[src/rtl/uart_pkg.sv]
// Shared UART definitions: receive state encoding, default frame geometry
// and a parity helper used by the receive path.
package uart_pkg;

  typedef enum logic [2:0] {
    RX_IDLE,
    RX_START,
    RX_DATA,
    RX_PARITY,
    RX_STOP
  } rx_state_t;

  localparam int DEF_OVERSAMPLE = 12;
  localparam int DEF_DATA_BITS  = 8;

  // Reduction XOR: 1 when the value holds an odd number of ones.
  function automatic logic calc_parity(input logic [31:0] value);
    return ^value;
  endfunction

endpackage

[src/rtl/uart_rx_sync.sv]
// Two-flop synchronizer for the asynchronous serial line; resets to the
// idle level (1) so a reset never looks like a start bit.
module uart_rx_sync
  import uart_pkg::*;
(
  input  logic clk,
  input  logic rst_n,
  input  logic din,
  output logic dout
);

  logic meta;

  always_ff @(posedge clk or negedge rst_n) begin
    if (!rst_n) begin
      meta <= 1'b1;
      dout <= 1'b1;
    end else begin
      meta <= din;
      dout <= meta;
    end
  end

endmodule

[src/rtl/uart_rx_frame.sv]
// UART receive stage: oversampled 3-sample majority vote, frame FSM and a
// valid/ready holding register with frame, parity and overrun status.
module uart_rx_frame
  import uart_pkg::*;
#(
  parameter int DATA_BITS  = DEF_DATA_BITS,
  parameter int OVERSAMPLE = DEF_OVERSAMPLE,
  parameter int PARITY_EN  = 0,
  parameter int PARITY_ODD = 0
) (
  input  logic                 clk,
  input  logic                 rst_n,
  input  logic                 sample_tick,
  input  logic                 rxd,
  input  logic                 rx_ready,
  output logic [DATA_BITS-1:0] rx_data,
  output logic                 rx_valid,
  output logic                 frame_err,
  output logic                 parity_err,
  output logic                 overrun,
  output logic                 busy
);

  localparam int MID = OVERSAMPLE / 2;
  localparam int CW  = $clog2(OVERSAMPLE);
  localparam int BW  = (DATA_BITS > 1) ? $clog2(DATA_BITS) : 1;

  localparam logic [CW-1:0] CNT_PRE  = CW'(MID - 1);
  localparam logic [CW-1:0] CNT_MID  = CW'(MID);
  localparam logic [CW-1:0] CNT_DEC  = CW'(MID + 1);
  localparam logic [CW-1:0] CNT_LAST = CW'(OVERSAMPLE - 1);
  localparam logic [BW-1:0] IDX_LAST = BW'(DATA_BITS - 1);
  localparam logic          PAR_ON   = (PARITY_EN != 0);
  localparam logic          ODD_BIT  = (PARITY_ODD != 0);

  rx_state_t              state, state_nx;
  logic [CW-1:0]          cnt, cnt_nx;
  logic [BW-1:0]          bit_idx, bit_idx_nx;
  logic [DATA_BITS-1:0]   shreg, shreg_nx;
  logic                   samp_a, samp_a_nx;
  logic                   samp_b, samp_b_nx;
  logic                   par_bit, par_nx;
  logic                   rxd_s;
  logic                   vote;
  logic                   commit;
  logic                   xfer;
  logic                   par_mismatch;

  uart_rx_sync u_sync (
    .clk   (clk),
    .rst_n (rst_n),
    .din   (rxd),
    .dout  (rxd_s)
  );

  // The third sample is the live one; the decision lands on cnt = MID+1.
  assign vote = (samp_a & samp_b) | (samp_a & rxd_s) | (samp_b & rxd_s);
  assign busy = (state != RX_IDLE);
  assign xfer = rx_valid & rx_ready;
  assign par_mismatch = PAR_ON & ((calc_parity(32'(shreg)) ^ par_bit) != ODD_BIT);

  always_ff @(posedge clk or negedge rst_n) begin
    if (!rst_n) begin
      state   <= RX_IDLE;
      cnt     <= '0;
      bit_idx <= '0;
      shreg   <= '0;
      samp_a  <= 1'b1;
      samp_b  <= 1'b1;
      par_bit <= 1'b0;
    end else if (sample_tick) begin
      state   <= state_nx;
      cnt     <= cnt_nx;
      bit_idx <= bit_idx_nx;
      shreg   <= shreg_nx;
      samp_a  <= samp_a_nx;
      samp_b  <= samp_b_nx;
      par_bit <= par_nx;
    end
  end

  always_comb begin
    state_nx   = state;
    cnt_nx     = (cnt == CNT_LAST) ? '0 : cnt + 1'b1;
    bit_idx_nx = bit_idx;
    shreg_nx   = shreg;
    samp_a_nx  = (cnt == CNT_PRE) ? rxd_s : samp_a;
    samp_b_nx  = (cnt == CNT_MID) ? rxd_s : samp_b;
    par_nx     = par_bit;
    commit     = 1'b0;
    unique case (state)
      RX_IDLE: begin
        cnt_nx = '0;
        if (!rxd_s) state_nx = RX_START;
      end
      RX_START: begin
        if (cnt == CNT_DEC && vote) begin
          state_nx = RX_IDLE;
          cnt_nx   = '0;
        end else if (cnt == CNT_LAST) begin
          state_nx   = RX_DATA;
          bit_idx_nx = '0;
        end
      end
      RX_DATA: begin
        if (cnt == CNT_DEC) shreg_nx = {vote, shreg[DATA_BITS-1:1]};
        if (cnt == CNT_LAST) begin
          if (bit_idx == IDX_LAST) begin
            if (PAR_ON) state_nx = RX_PARITY;
            else        state_nx = RX_STOP;
          end else begin
            bit_idx_nx = bit_idx + 1'b1;
          end
        end
      end
      RX_PARITY: begin
        if (cnt == CNT_DEC)  par_nx   = vote;
        if (cnt == CNT_LAST) state_nx = RX_STOP;
      end
      RX_STOP: begin
        // Leave early so a back-to-back start bit is not missed.
        if (cnt == CNT_DEC) begin
          state_nx = RX_IDLE;
          cnt_nx   = '0;
          commit   = sample_tick;
        end
      end
      default: begin
        state_nx = RX_IDLE;
        cnt_nx   = '0;
      end
    endcase
  end

  // A commit into a full, unaccepted register is dropped and flagged.
  always_ff @(posedge clk or negedge rst_n) begin
    if (!rst_n) begin
      rx_data    <= '0;
      rx_valid   <= 1'b0;
      frame_err  <= 1'b0;
      parity_err <= 1'b0;
      overrun    <= 1'b0;
    end else if (commit && !(rx_valid && !rx_ready)) begin
      rx_valid   <= 1'b1;
      rx_data    <= shreg;
      frame_err  <= ~vote;
      parity_err <= par_mismatch;
      if (xfer) overrun <= 1'b0;
    end else begin
      if (commit) overrun <= 1'b1;
      if (xfer) begin
        rx_valid <= 1'b0;
        overrun  <= 1'b0;
      end
    end
  end

endmodule

[config.mk]
export PLATFORM = asap7
export DESIGN_NAME = uart_rx_frame
export DESIGN_NICKNAME = d
export VERILOG_FILES = /design/src/rtl/uart_pkg.sv /design/src/rtl/uart_rx_sync.sv /design/src/rtl/uart_rx_frame.sv
export SDC_FILE = /design/constraint.sdc
export NUM_CORES = 1
export LEC_CHECK = 0
export BUFFER_PORTS_ARGS = -buffer_cell BUFx4_ASAP7_75t_R
export CORE_MARGIN = 1
export CORE_UTILIZATION = 25
export CORNER = TC
export DETAILED_ROUTE_END_ITERATION = 7
export GPL_TIMING_DRIVEN = 0
export HOLD_SLACK_MARGIN = 3.0
export SLEW_MARGIN = 25
export SYNTH_ARGS = -nofsm -noshare
export SYNTH_HDL_FRONTEND = slang
export SYNTH_SLANG_ARGS = --single-unit
[constraint.sdc]
# times in ps, capacitances in fF
create_clock -name clk -period 510 [get_ports clk]
set_clock_uncertainty 15 [all_clocks]
set_input_delay 102 -clock clk [delete_from_list [all_inputs] [get_ports clk]]
set_output_delay 102 -clock clk [all_outputs]
set_load 1 [all_outputs]
# Word-level counts from Yosys, hierarchy flattened

Index checks and enable logic that the tools add are counted.

Memories kept: 0
Bits in writable memories: 0
Latch bits: 0
Logic and storage cells: 81
Output and inout bits: 13
ROM bits: 0
Register bits: 33
Input port bits: 5

Equal/unequal tests: 19
Reduce and logical (&&, ||, !) cells: 17
Divide/modulo/power cells: 0
Multipliers: 0
Shift operators: 0
$add $sub $neg: 2
Bitwise logic cells: 7
Muxes and demuxes: 24
Magnitude comparators: 0

Operators with widths:

| kind                | count |
|---|---|
| $mux 3              | 11 |
| $ne 2x2->1 const B  | 9 |
| $pmux 3 s5          | 1 |
| $eq 4x3->1 const B  | 3 |
| $mux 4              | 3 |
| $pmux 4 s3          | 1 |
| $mux 1              | 7 |
| $reduce_and 7->1    | 1 |
| $eq 3x2->1 const B  | 2 |
| $eq 3x3->1 const B  | 2 |
| $pmux 3 s2          | 1 |
| $reduce_and 2->1    | 3 |
| $reduce_and 6->1    | 1 |
| $reduce_bool 2->1   | 3 |
| $add 4x1->4 const B | 1 |
| $and 1x1->1         | 4 |
| $eq 4x4->1 const B  | 1 |
| $add 3x1->3 const B | 1 |
| $eq 3x1->1 const B  | 1 |
| $logic_and 1x1->1   | 3 |
| $logic_not 3->1     | 1 |
| $ne 3x3->1 const B  | 1 |
| $reduce_and 3->1    | 1 |
| $reduce_bool 3->1   | 1 |
| other kinds (4)     | 6 |

# Depth between registers and ports, before layout

Gate-level depths: netlist of the first run.

Word-level depth: 6
Gate-level depth with buffers: 7
Depth with buffers taken out: 5

# By module

From an unflattened synthesis of the first run, not the netlist that was laid out.

Cell total of the unflattened synthesis: 174
Area, all modules: 25.107 um^2

Modules (own cells, without submodules):

| module        | cells each | sequential area each (um^2) | area an instance (um^2) | instances |
|---|---|---|---|---|
| uart_rx_frame | 169        | 11.751                      | 24.159                  | 1 |
| uart_rx_sync  | 5          | 0.758                       | 0.948                   | 1 |

# Least setup slack after synthesis of the first run

OpenSTA, ideal clock, no wires.

Kind: register to register
Start: reg cnt[0]
End: reg state[1]
Cell stages (with the launch flop): 6
Path buffers: 0
Clock period less this slack: 287.5 ps
Required time: 466.9 ps
Arrival time: 244.4 ps
Library setup time: 28.1 ps
Setup slack: 222.5 ps
Cells stage by stage: DFFASRHQNx1 -> OR2x6 -> OR3x1 -> OA211x2 -> OR4x2 -> OAI21x1

Cells in the longest elaborated chain, start to end: 4
Elaborated cells between the ends (all ways): 10
Classes of those cells: 6 x eq/ne; 2 x mux; 2 x reduce/logical

Ends and longest elaborated chain:

| what                                                     | RTL line                                  | RTL |
|---|---|---|
| start: declaration                                       | uart_rx_frame.sv:37                       | `logic [CW-1:0] cnt, cnt_nx;` |
| start signal: assignment                                 | uart_rx_frame.sv:73                       | `cnt <= cnt_nx;` |
| $eq 4x3->1                                               | uart_rx_frame.sv:97, uart_rx_frame.sv:122 |  |
| $logic_and 1x1->1                                        | uart_rx_frame.sv:97                       | `if (cnt == CNT_DEC && vote) begin` |
| $ne 3x3->1 (no line) or $mux 3 (tied branches)           | n/a                                       |  |
| $reduce_and 7->1 (no line) or $pmux 3 s5 (tied branches) | n/a                                       |  |
| end signal: assignment                                   | uart_rx_frame.sv:72                       | `state <= state_nx;` |
| end: declaration                                         | uart_rx_frame.sv:36                       | `rx_state_t state, state_nx;` |

Parallel ways exist; a longest one is shown, timed or not.
A chain may end at the register's enable or synchronous reset.

# Worst setup path after layout of the first run

Start: reg state[2]
End: out busy

Cells in the longest elaborated chain, start to end: 1

Ends and longest elaborated chain:

| what              | RTL line            | RTL |
|---|---|---|
| $reduce_bool 3->1 | uart_rx_frame.sv:58 | `assign busy = (state != RX_IDLE);` |
| end: declaration  | uart_rx_frame.sv:21 | `output logic busy` |

Every way passes these cells.

==> results of run 1 <==
## metal layers
layer | wire length [µm] | vias up | GRT usage (%)
M5 | 9 | 0 | 1.13
M6 | 0 | 0 | 0
M4 | 31 | 12 | 1.84
M2 | 161 | 938 | 8.22
M3 | 202 | 47 | 7.14
M1 | - | 644 | -
M7 | 0 | - | 0
## flip-flops by register name (all words and copies together), names as in the netlist
register	cells
samp_a	1
state	3
frame_err	1
u_sync.dout	1
u_sync.meta	1
overrun	1
rx_data	8
samp_b	1
bit_idx	3
shreg	8
cnt	4
rx_valid	1
## stage by stage
stage	power (mW)	worst slack (ps)	cell area, µm²
finish	0.221	165	30.8
global route	0.230	157	30.8
floorplan	0.155	222	26.2
detailed placement	0.168	202	30.0
global placement	0.167	203	30.0
CTS	0.222	165	30.8
## Yosys cell counts (all sizes together)
cell,number,area share [%]
XNOR2,1,0.65
NOR3,2,1.3
AO221,1,0.65
OR4,4,1.7
DFFASRHQN,33,50
TIELO,1,0.18
NAND2,18,6.3
INV,24,4.2
OR2,1,0.70
OA211,2,0.94
OAI21,5,2.3
OA21,12,4.9
BUF,7,3.1
AO32,3,1.4
OR5,1,0.47
NOR2,2,0.70
MAJ,1,0.53
AND2,6,2.1
TIEHI,1,0.18
AND4,4,1.7
AND3,15,5.3
AOI21,12,5.6
AO21,10,3.5
OR3,3,1.1
## kinds of logic after synthesis
kind of cell | count (synthesis) | share of synthesized area [%]
other cells | 2 | 0.352
compound gates | 45 | 19.4
flops | 33 | 50.4
fa+ha+maj | 1 | 0.528
xor+xnor | 1 | 0.646
buf+inv | 31 | 7.34
simple gates | 56 | 21.4
## worst reg2reg max path, stage by stage, from the launching register on
cell         delay, ps
DFFASRHQNx1         82
NAND2x1             37
NOR2x1              28
OA211x2             46
BUFx6f              23
BUFx12f             23
NAND2x1             13
OA21x2              23
## layout by cell type, fill, tap and decap left out
master | synthesis | layout
AND2x2 | 6 | 6
AND3x1 | 15 | 15
AND4x1 | 3 | 3
AND4x2 | 1 | 1
AO21x1 | 10 | 10
AO221x2 | 1 | 1
AO32x1 | 3 | 3
AOI21x1 | 12 | 12
BUFx10 | 0 | 2
BUFx12f | 1 | 1
BUFx2 | 5 | 10
BUFx4 | 0 | 16
BUFx6f | 1 | 1
DFFASRHQNx1 | 33 | 33
INVx1 | 24 | 24
INVx4 | 0 | 1
MAJx2 | 1 | 1
NAND2x1 | 18 | 18
NOR2x1 | 2 | 2
NOR3x1 | 2 | 2
OA211x2 | 2 | 2
OA21x2 | 12 | 12
OAI21x1 | 5 | 5
OR2x6 | 1 | 1
OR3x1 | 3 | 3
OR4x1 | 3 | 3
OR4x2 | 1 | 1
OR5x1 | 1 | 1
TIEHIx1 | 1 | 33
TIELOx1 | 1 | 1
XNOR2x2 | 1 | 1
## path summary, 6_finish.rpt
check	from	endpoint	cells past startpoint	slack, ps
max	state[2]	busy	4	165
max reg2reg	state[1]	rx_data[2]	7	207
min in group asynchronous	rst_n	state[1]	1	42
min	u_sync.meta	u_sync.dout	1	31
max in group asynchronous	rst_n	samp_a	1	389
min reg2reg	u_sync.meta	u_sync.dout	1	31
## power by group through the flow
stage          clock [mW]  combinational, mW  sequential (mW)
6_report           0.0553             0.0769           0.0887
5_1_grt            0.0586             0.0815           0.0895
4_1_cts            0.0566             0.0770           0.0886
3_5_place_dp            0             0.0767           0.0908
3_3_place_gp            0             0.0764           0.0909
2_1_floorplan           0             0.0657           0.0891
## cell type report
type / instances / area share, %
plain buffers: 7 / 2.51
clock buffers: 7 / 2.51
clock inverters: 1 / 0.284
inverters: 24 / 3.40
multi-input cells: 103 / 33.8
flip-flops and latches: 33 / 40.6
well taps: 72 / 6.81
tie cells: 34 / 4.82
repair buffers: 16 / 5.30
==> results_dict.tcl, run 1 <==
set metrics [dict create \
    outcome "finished clean" \
    via_count 1641 \
    grt_use_total_pct 3.72 \
    io_buffers 16 \
    cts_buffers 5 \
    drc_errors 0 \
    worst-setup-path-type "reg -> out" \
    cts_tree "done" \
    clock_latency_ps 53 \
    cts_root_buf "BUFx2" \
    syn_inst 169 \
    crit_slowest_cell "DFFASRHQNx1" \
    start_kind "flop" \
    crit_buf_inv 3 \
    dp.cells 289 \
    intPower_mw 0.137 \
    fp-row-count 36 \
    dp_hpwl_um 297 \
    drv_cap 0 \
    finalHoldViolCount 0 \
    switching_share_pct 38.1 \
    drive_above_1_share_pct 25.3 \
    p_switching_mw 0.0842 \
    end_kind "primary output" \
    htree_levels 2 \
    vias_per_cell 5.53 \
    worstPathArrival_ps 228 \
    drv_slew 0 \
    postSynthRegisterBits 33 \
    yosys_warnings 1 \
    multi_input_area_um2 10.4 \
    cp_max_fo 10 \
    hold_class "reg -> reg" \
    boundaryPins 18 \
    seq_area_frac_synth_pct 50.4 \
    finalNetCount 229 \
    synth_area_um2 24.8 \
    drt_iter0_markers 41 \
    grt_max_degree 34 \
    peakVddDrop_mv 1.71 \
    yosysUniqueCellTypes 28 \
    avgSynthCellArea_um2 0.147 \
    cts_hold_buf 0 \
    cp_top_family "buffers and inverters" \
    max_freq_ghz 2.90 \
    power_density_nw_per_um2 7160 \
    min_period_over_period_pct 67.6 \
    ctsResizeCount 0 \
    antenna_left 0 \
    rsz0062_at_grt "false" \
    die_height_um 12.0 \
    detail_route.wl_per_cell_um 1.36 \
    syn_to_final_growth_pct 24.1 \
    cpPeakStageDelay_ps 67 \
    fp.dieW_um 12.0 \
    required_ps 393 \
    utilization_pct 31.9 \
    layout_min_cycle_time_ps 345 \
    gp_congestion 0.490 \
    routed_wl_um 403 \
    fin_cells 297 \
    first_pass_iters 2 \
    crit_chain "BUFx2 > AND3x1 > INVx1 > BUFx4" \
    core_area_um2 96.6 \
    worstMarginPinSlew_ps 89.0 \
    post-cts-setup-buffers 0 \
    die_area_um2 143 \
    initial_utilization_pct 25.7 \
    whs_ps 31.0 \
    nFillCells 472 \
    setup_viol 0 \
    grt_pass1_vias 1447 \
    finalSetupTns_ps 0 \
    cts.sinks 33 \
    diodes 0 \
    power_frac_comb_pct 34.8 \
    clk_pin_slew_ps 34 \
    gr-total-overflow 0 \
    grt_pass1_wl_um 669 \
    final-seq-area_um2 12.5 \
    slew_headroom_pct 72.2 \
    p_leak_nw 23.7 \
    clk_path_buf_depth 2 \
    p_clk_share_pct 25.0 \
    pwr-share-seq_pct 40.1 \
]
Power figures use the tool's default switching activity.
==> run 2: changes to the inputs <==
- clock period: 510 -> 330 ps (I/O delays scaled with it)
==> run 2 against run 1 <==
Critical path depth unchanged. Design area is 0.24% higher. Highest routed layer unchanged. Largest cell class unchanged. Critical endpoint unchanged. Combinational power rose by 55%. Utilization is 0.076 points higher. Register-to-register slack got worse by 180 ps. Routed wire length increased by 0.99%. Flip-flop and latch count unchanged. Total power up 55%. Critical path type unchanged. Hold slack got worse by 25 ps. Clock power grew 55%. Clock-buffer cell count unchanged. Cell count rose by 0.34%.
==> results_dict.tcl, run 2 (synthesized netlist as in run 1, its figures left out) <==
set metrics [dict create \
    vias_per_cell 5.52 \
    fp.dieW_um 12.0 \
    rsz0062_at_grt "false" \
    syn_to_final_growth_pct 24.4 \
    grt_pass1_wl_um 672 \
    grt_use_total_pct 3.73 \
    finalHoldViolCount 0 \
    drc_errors 0 \
    drt_iter0_markers 38 \
    antenna_left 0 \
    grt_max_degree 34 \
    post-cts-setup-buffers 0 \
    worstPathArrival_ps 228 \
    initial_utilization_pct 25.7 \
    drv_slew 0 \
    cts_buffers 5 \
    fp-row-count 36 \
    die_area_um2 143 \
    reg_top3 "rx_data x8, shreg x8, cnt x4" \
    slew_headroom_pct 72.0 \
    max_freq_ghz 3.24 \
    diodes 0 \
    core_area_um2 96.6 \
    outcome "finished clean" \
    post-place-ws_ps 32.7 \
    setup_ws_ps 21.5 \
    drive_above_1_share_pct 25.7 \
    whs_ps 6.46 \
    p_leak_nw 23.8 \
    clk_pin_slew_ps 34 \
    dp_hpwl_um 297 \
    gr-total-overflow 0 \
    die_height_um 12.0 \
    layout_common_cells "DFFASRHQNx1 (33), TIEHIx1 (33), INVx1 (24)" \
    clock_latency_ps 53 \
    setup_viol 0 \
    peakVddDrop_mv 2.64 \
    end_kind "primary output" \
    power_mw 0.342 \
    detail_route.wl_per_cell_um 1.37 \
    clk_path_buf_depth 2 \
    boundaryPins 18 \
    utilization_pct 32.0 \
    routed_wl_um 407 \
    worst-setup-path-type "reg -> out" \
    first_pass_iters 2 \
    worstMarginPinSlew_ps 89.7 \
    via_count 1644 \
    finalSetupTns_ps 0 \
    start_kind "flop" \
    intPower_mw 0.211 \
    io_buffers 16 \
    p_clk_share_pct 25.0 \
    finalNetCount 230 \
    cts.sinks 33 \
    layout_min_cycle_time_ps 309 \
    min_period_over_period_pct 93.5 \
    cts_tree "done" \
    worstSetupStartpoint "state[2]" \
    reg2reg_from "state[1]" \
    hold_class "in -> async" \
    cts_root_buf "BUFx2" \
    drv_cap 0 \
    power_frac_comb_pct 34.9 \
    pwr-share-seq_pct 40.1 \
    switching_share_pct 38.2 \
    gp_congestion 0.490 \
    p_switching_mw 0.130 \
    cp_max_fo 10 \
    required_ps 249 \
    power_density_nw_per_um2 11100 \
    grt_pass1_vias 1451 \
    htree_levels 2 \
]
-- run 2: cell count changes in the layout (fill, tap and decap cells not counted) --
cell,delta
BUFx2,+1
-- run 2: area by class of cell --
type                    instances  area (µm²)
inverters                      24        1.05
flip-flops and latches         33        12.5
clock inverters                 1      0.0875
plain buffers                   7       0.773
multi-input cells             103        10.4
repair buffers                 17        1.71
well taps                      72        2.10
tie cells                      34        1.49
clock buffers                   7       0.773
fillers                       470        65.7
-- run 2: metrics by stage --
stage	area, µm²	std cells
floorplan	26.2	201
global placement	30.0	289
detailed placement	30.0	289
CTS	30.9	298
global route	30.9	298
finish	30.9	298
-- run 2: path summary, 6_finish.rpt --
| kind | to | slack (ps) | depth (start not counted) |
|---|---|---|---|
| max | busy | 21 | 4 |
| min in group clk | u_sync.meta | 19 | 2 |
| min | state[1] | 6 | 1 |
| max in group asynchronous | samp_a | 245 | 1 |
| min reg2reg | u_sync.dout | 31 | 1 |
| max reg2reg | rx_data[2] | 28 | 7 |
-- run 2: power by group through the flow --
stage | clock, mW | sequential [mW] | combinational, mW
final | 0.0855 | 0.137 | 0.119
after global routing | 0.0906 | 0.138 | 0.126
after CTS | 0.0875 | 0.137 | 0.119
after detailed placement | 0 | 0.140 | 0.119
after global placement | 0 | 0.140 | 0.118
after floorplan | 0 | 0.138 | 0.102
-- run 2: critical path: stages (launching register included) --
cell and delay (ps):
DFFASRHQNx1 67, BUFx2 38, AND3x1 34, INVx1 10
BUFx4 26
-- run 2: timing repair --
item / CTS / global route
endpoints found under the hold margin: 1 / 0
hold buffers: 1 / 0
resized for setup: 0 / 0
-- run 2: metal layers --
layer	vias to the layer above	global-route usage, %	wire length (µm)
M1	646	-	-
M2	930	8.24	159
M3	56	7.19	206
M4	12	1.81	32
M5	0	1.13	9
M6	0	0	0
M7	-	0	0
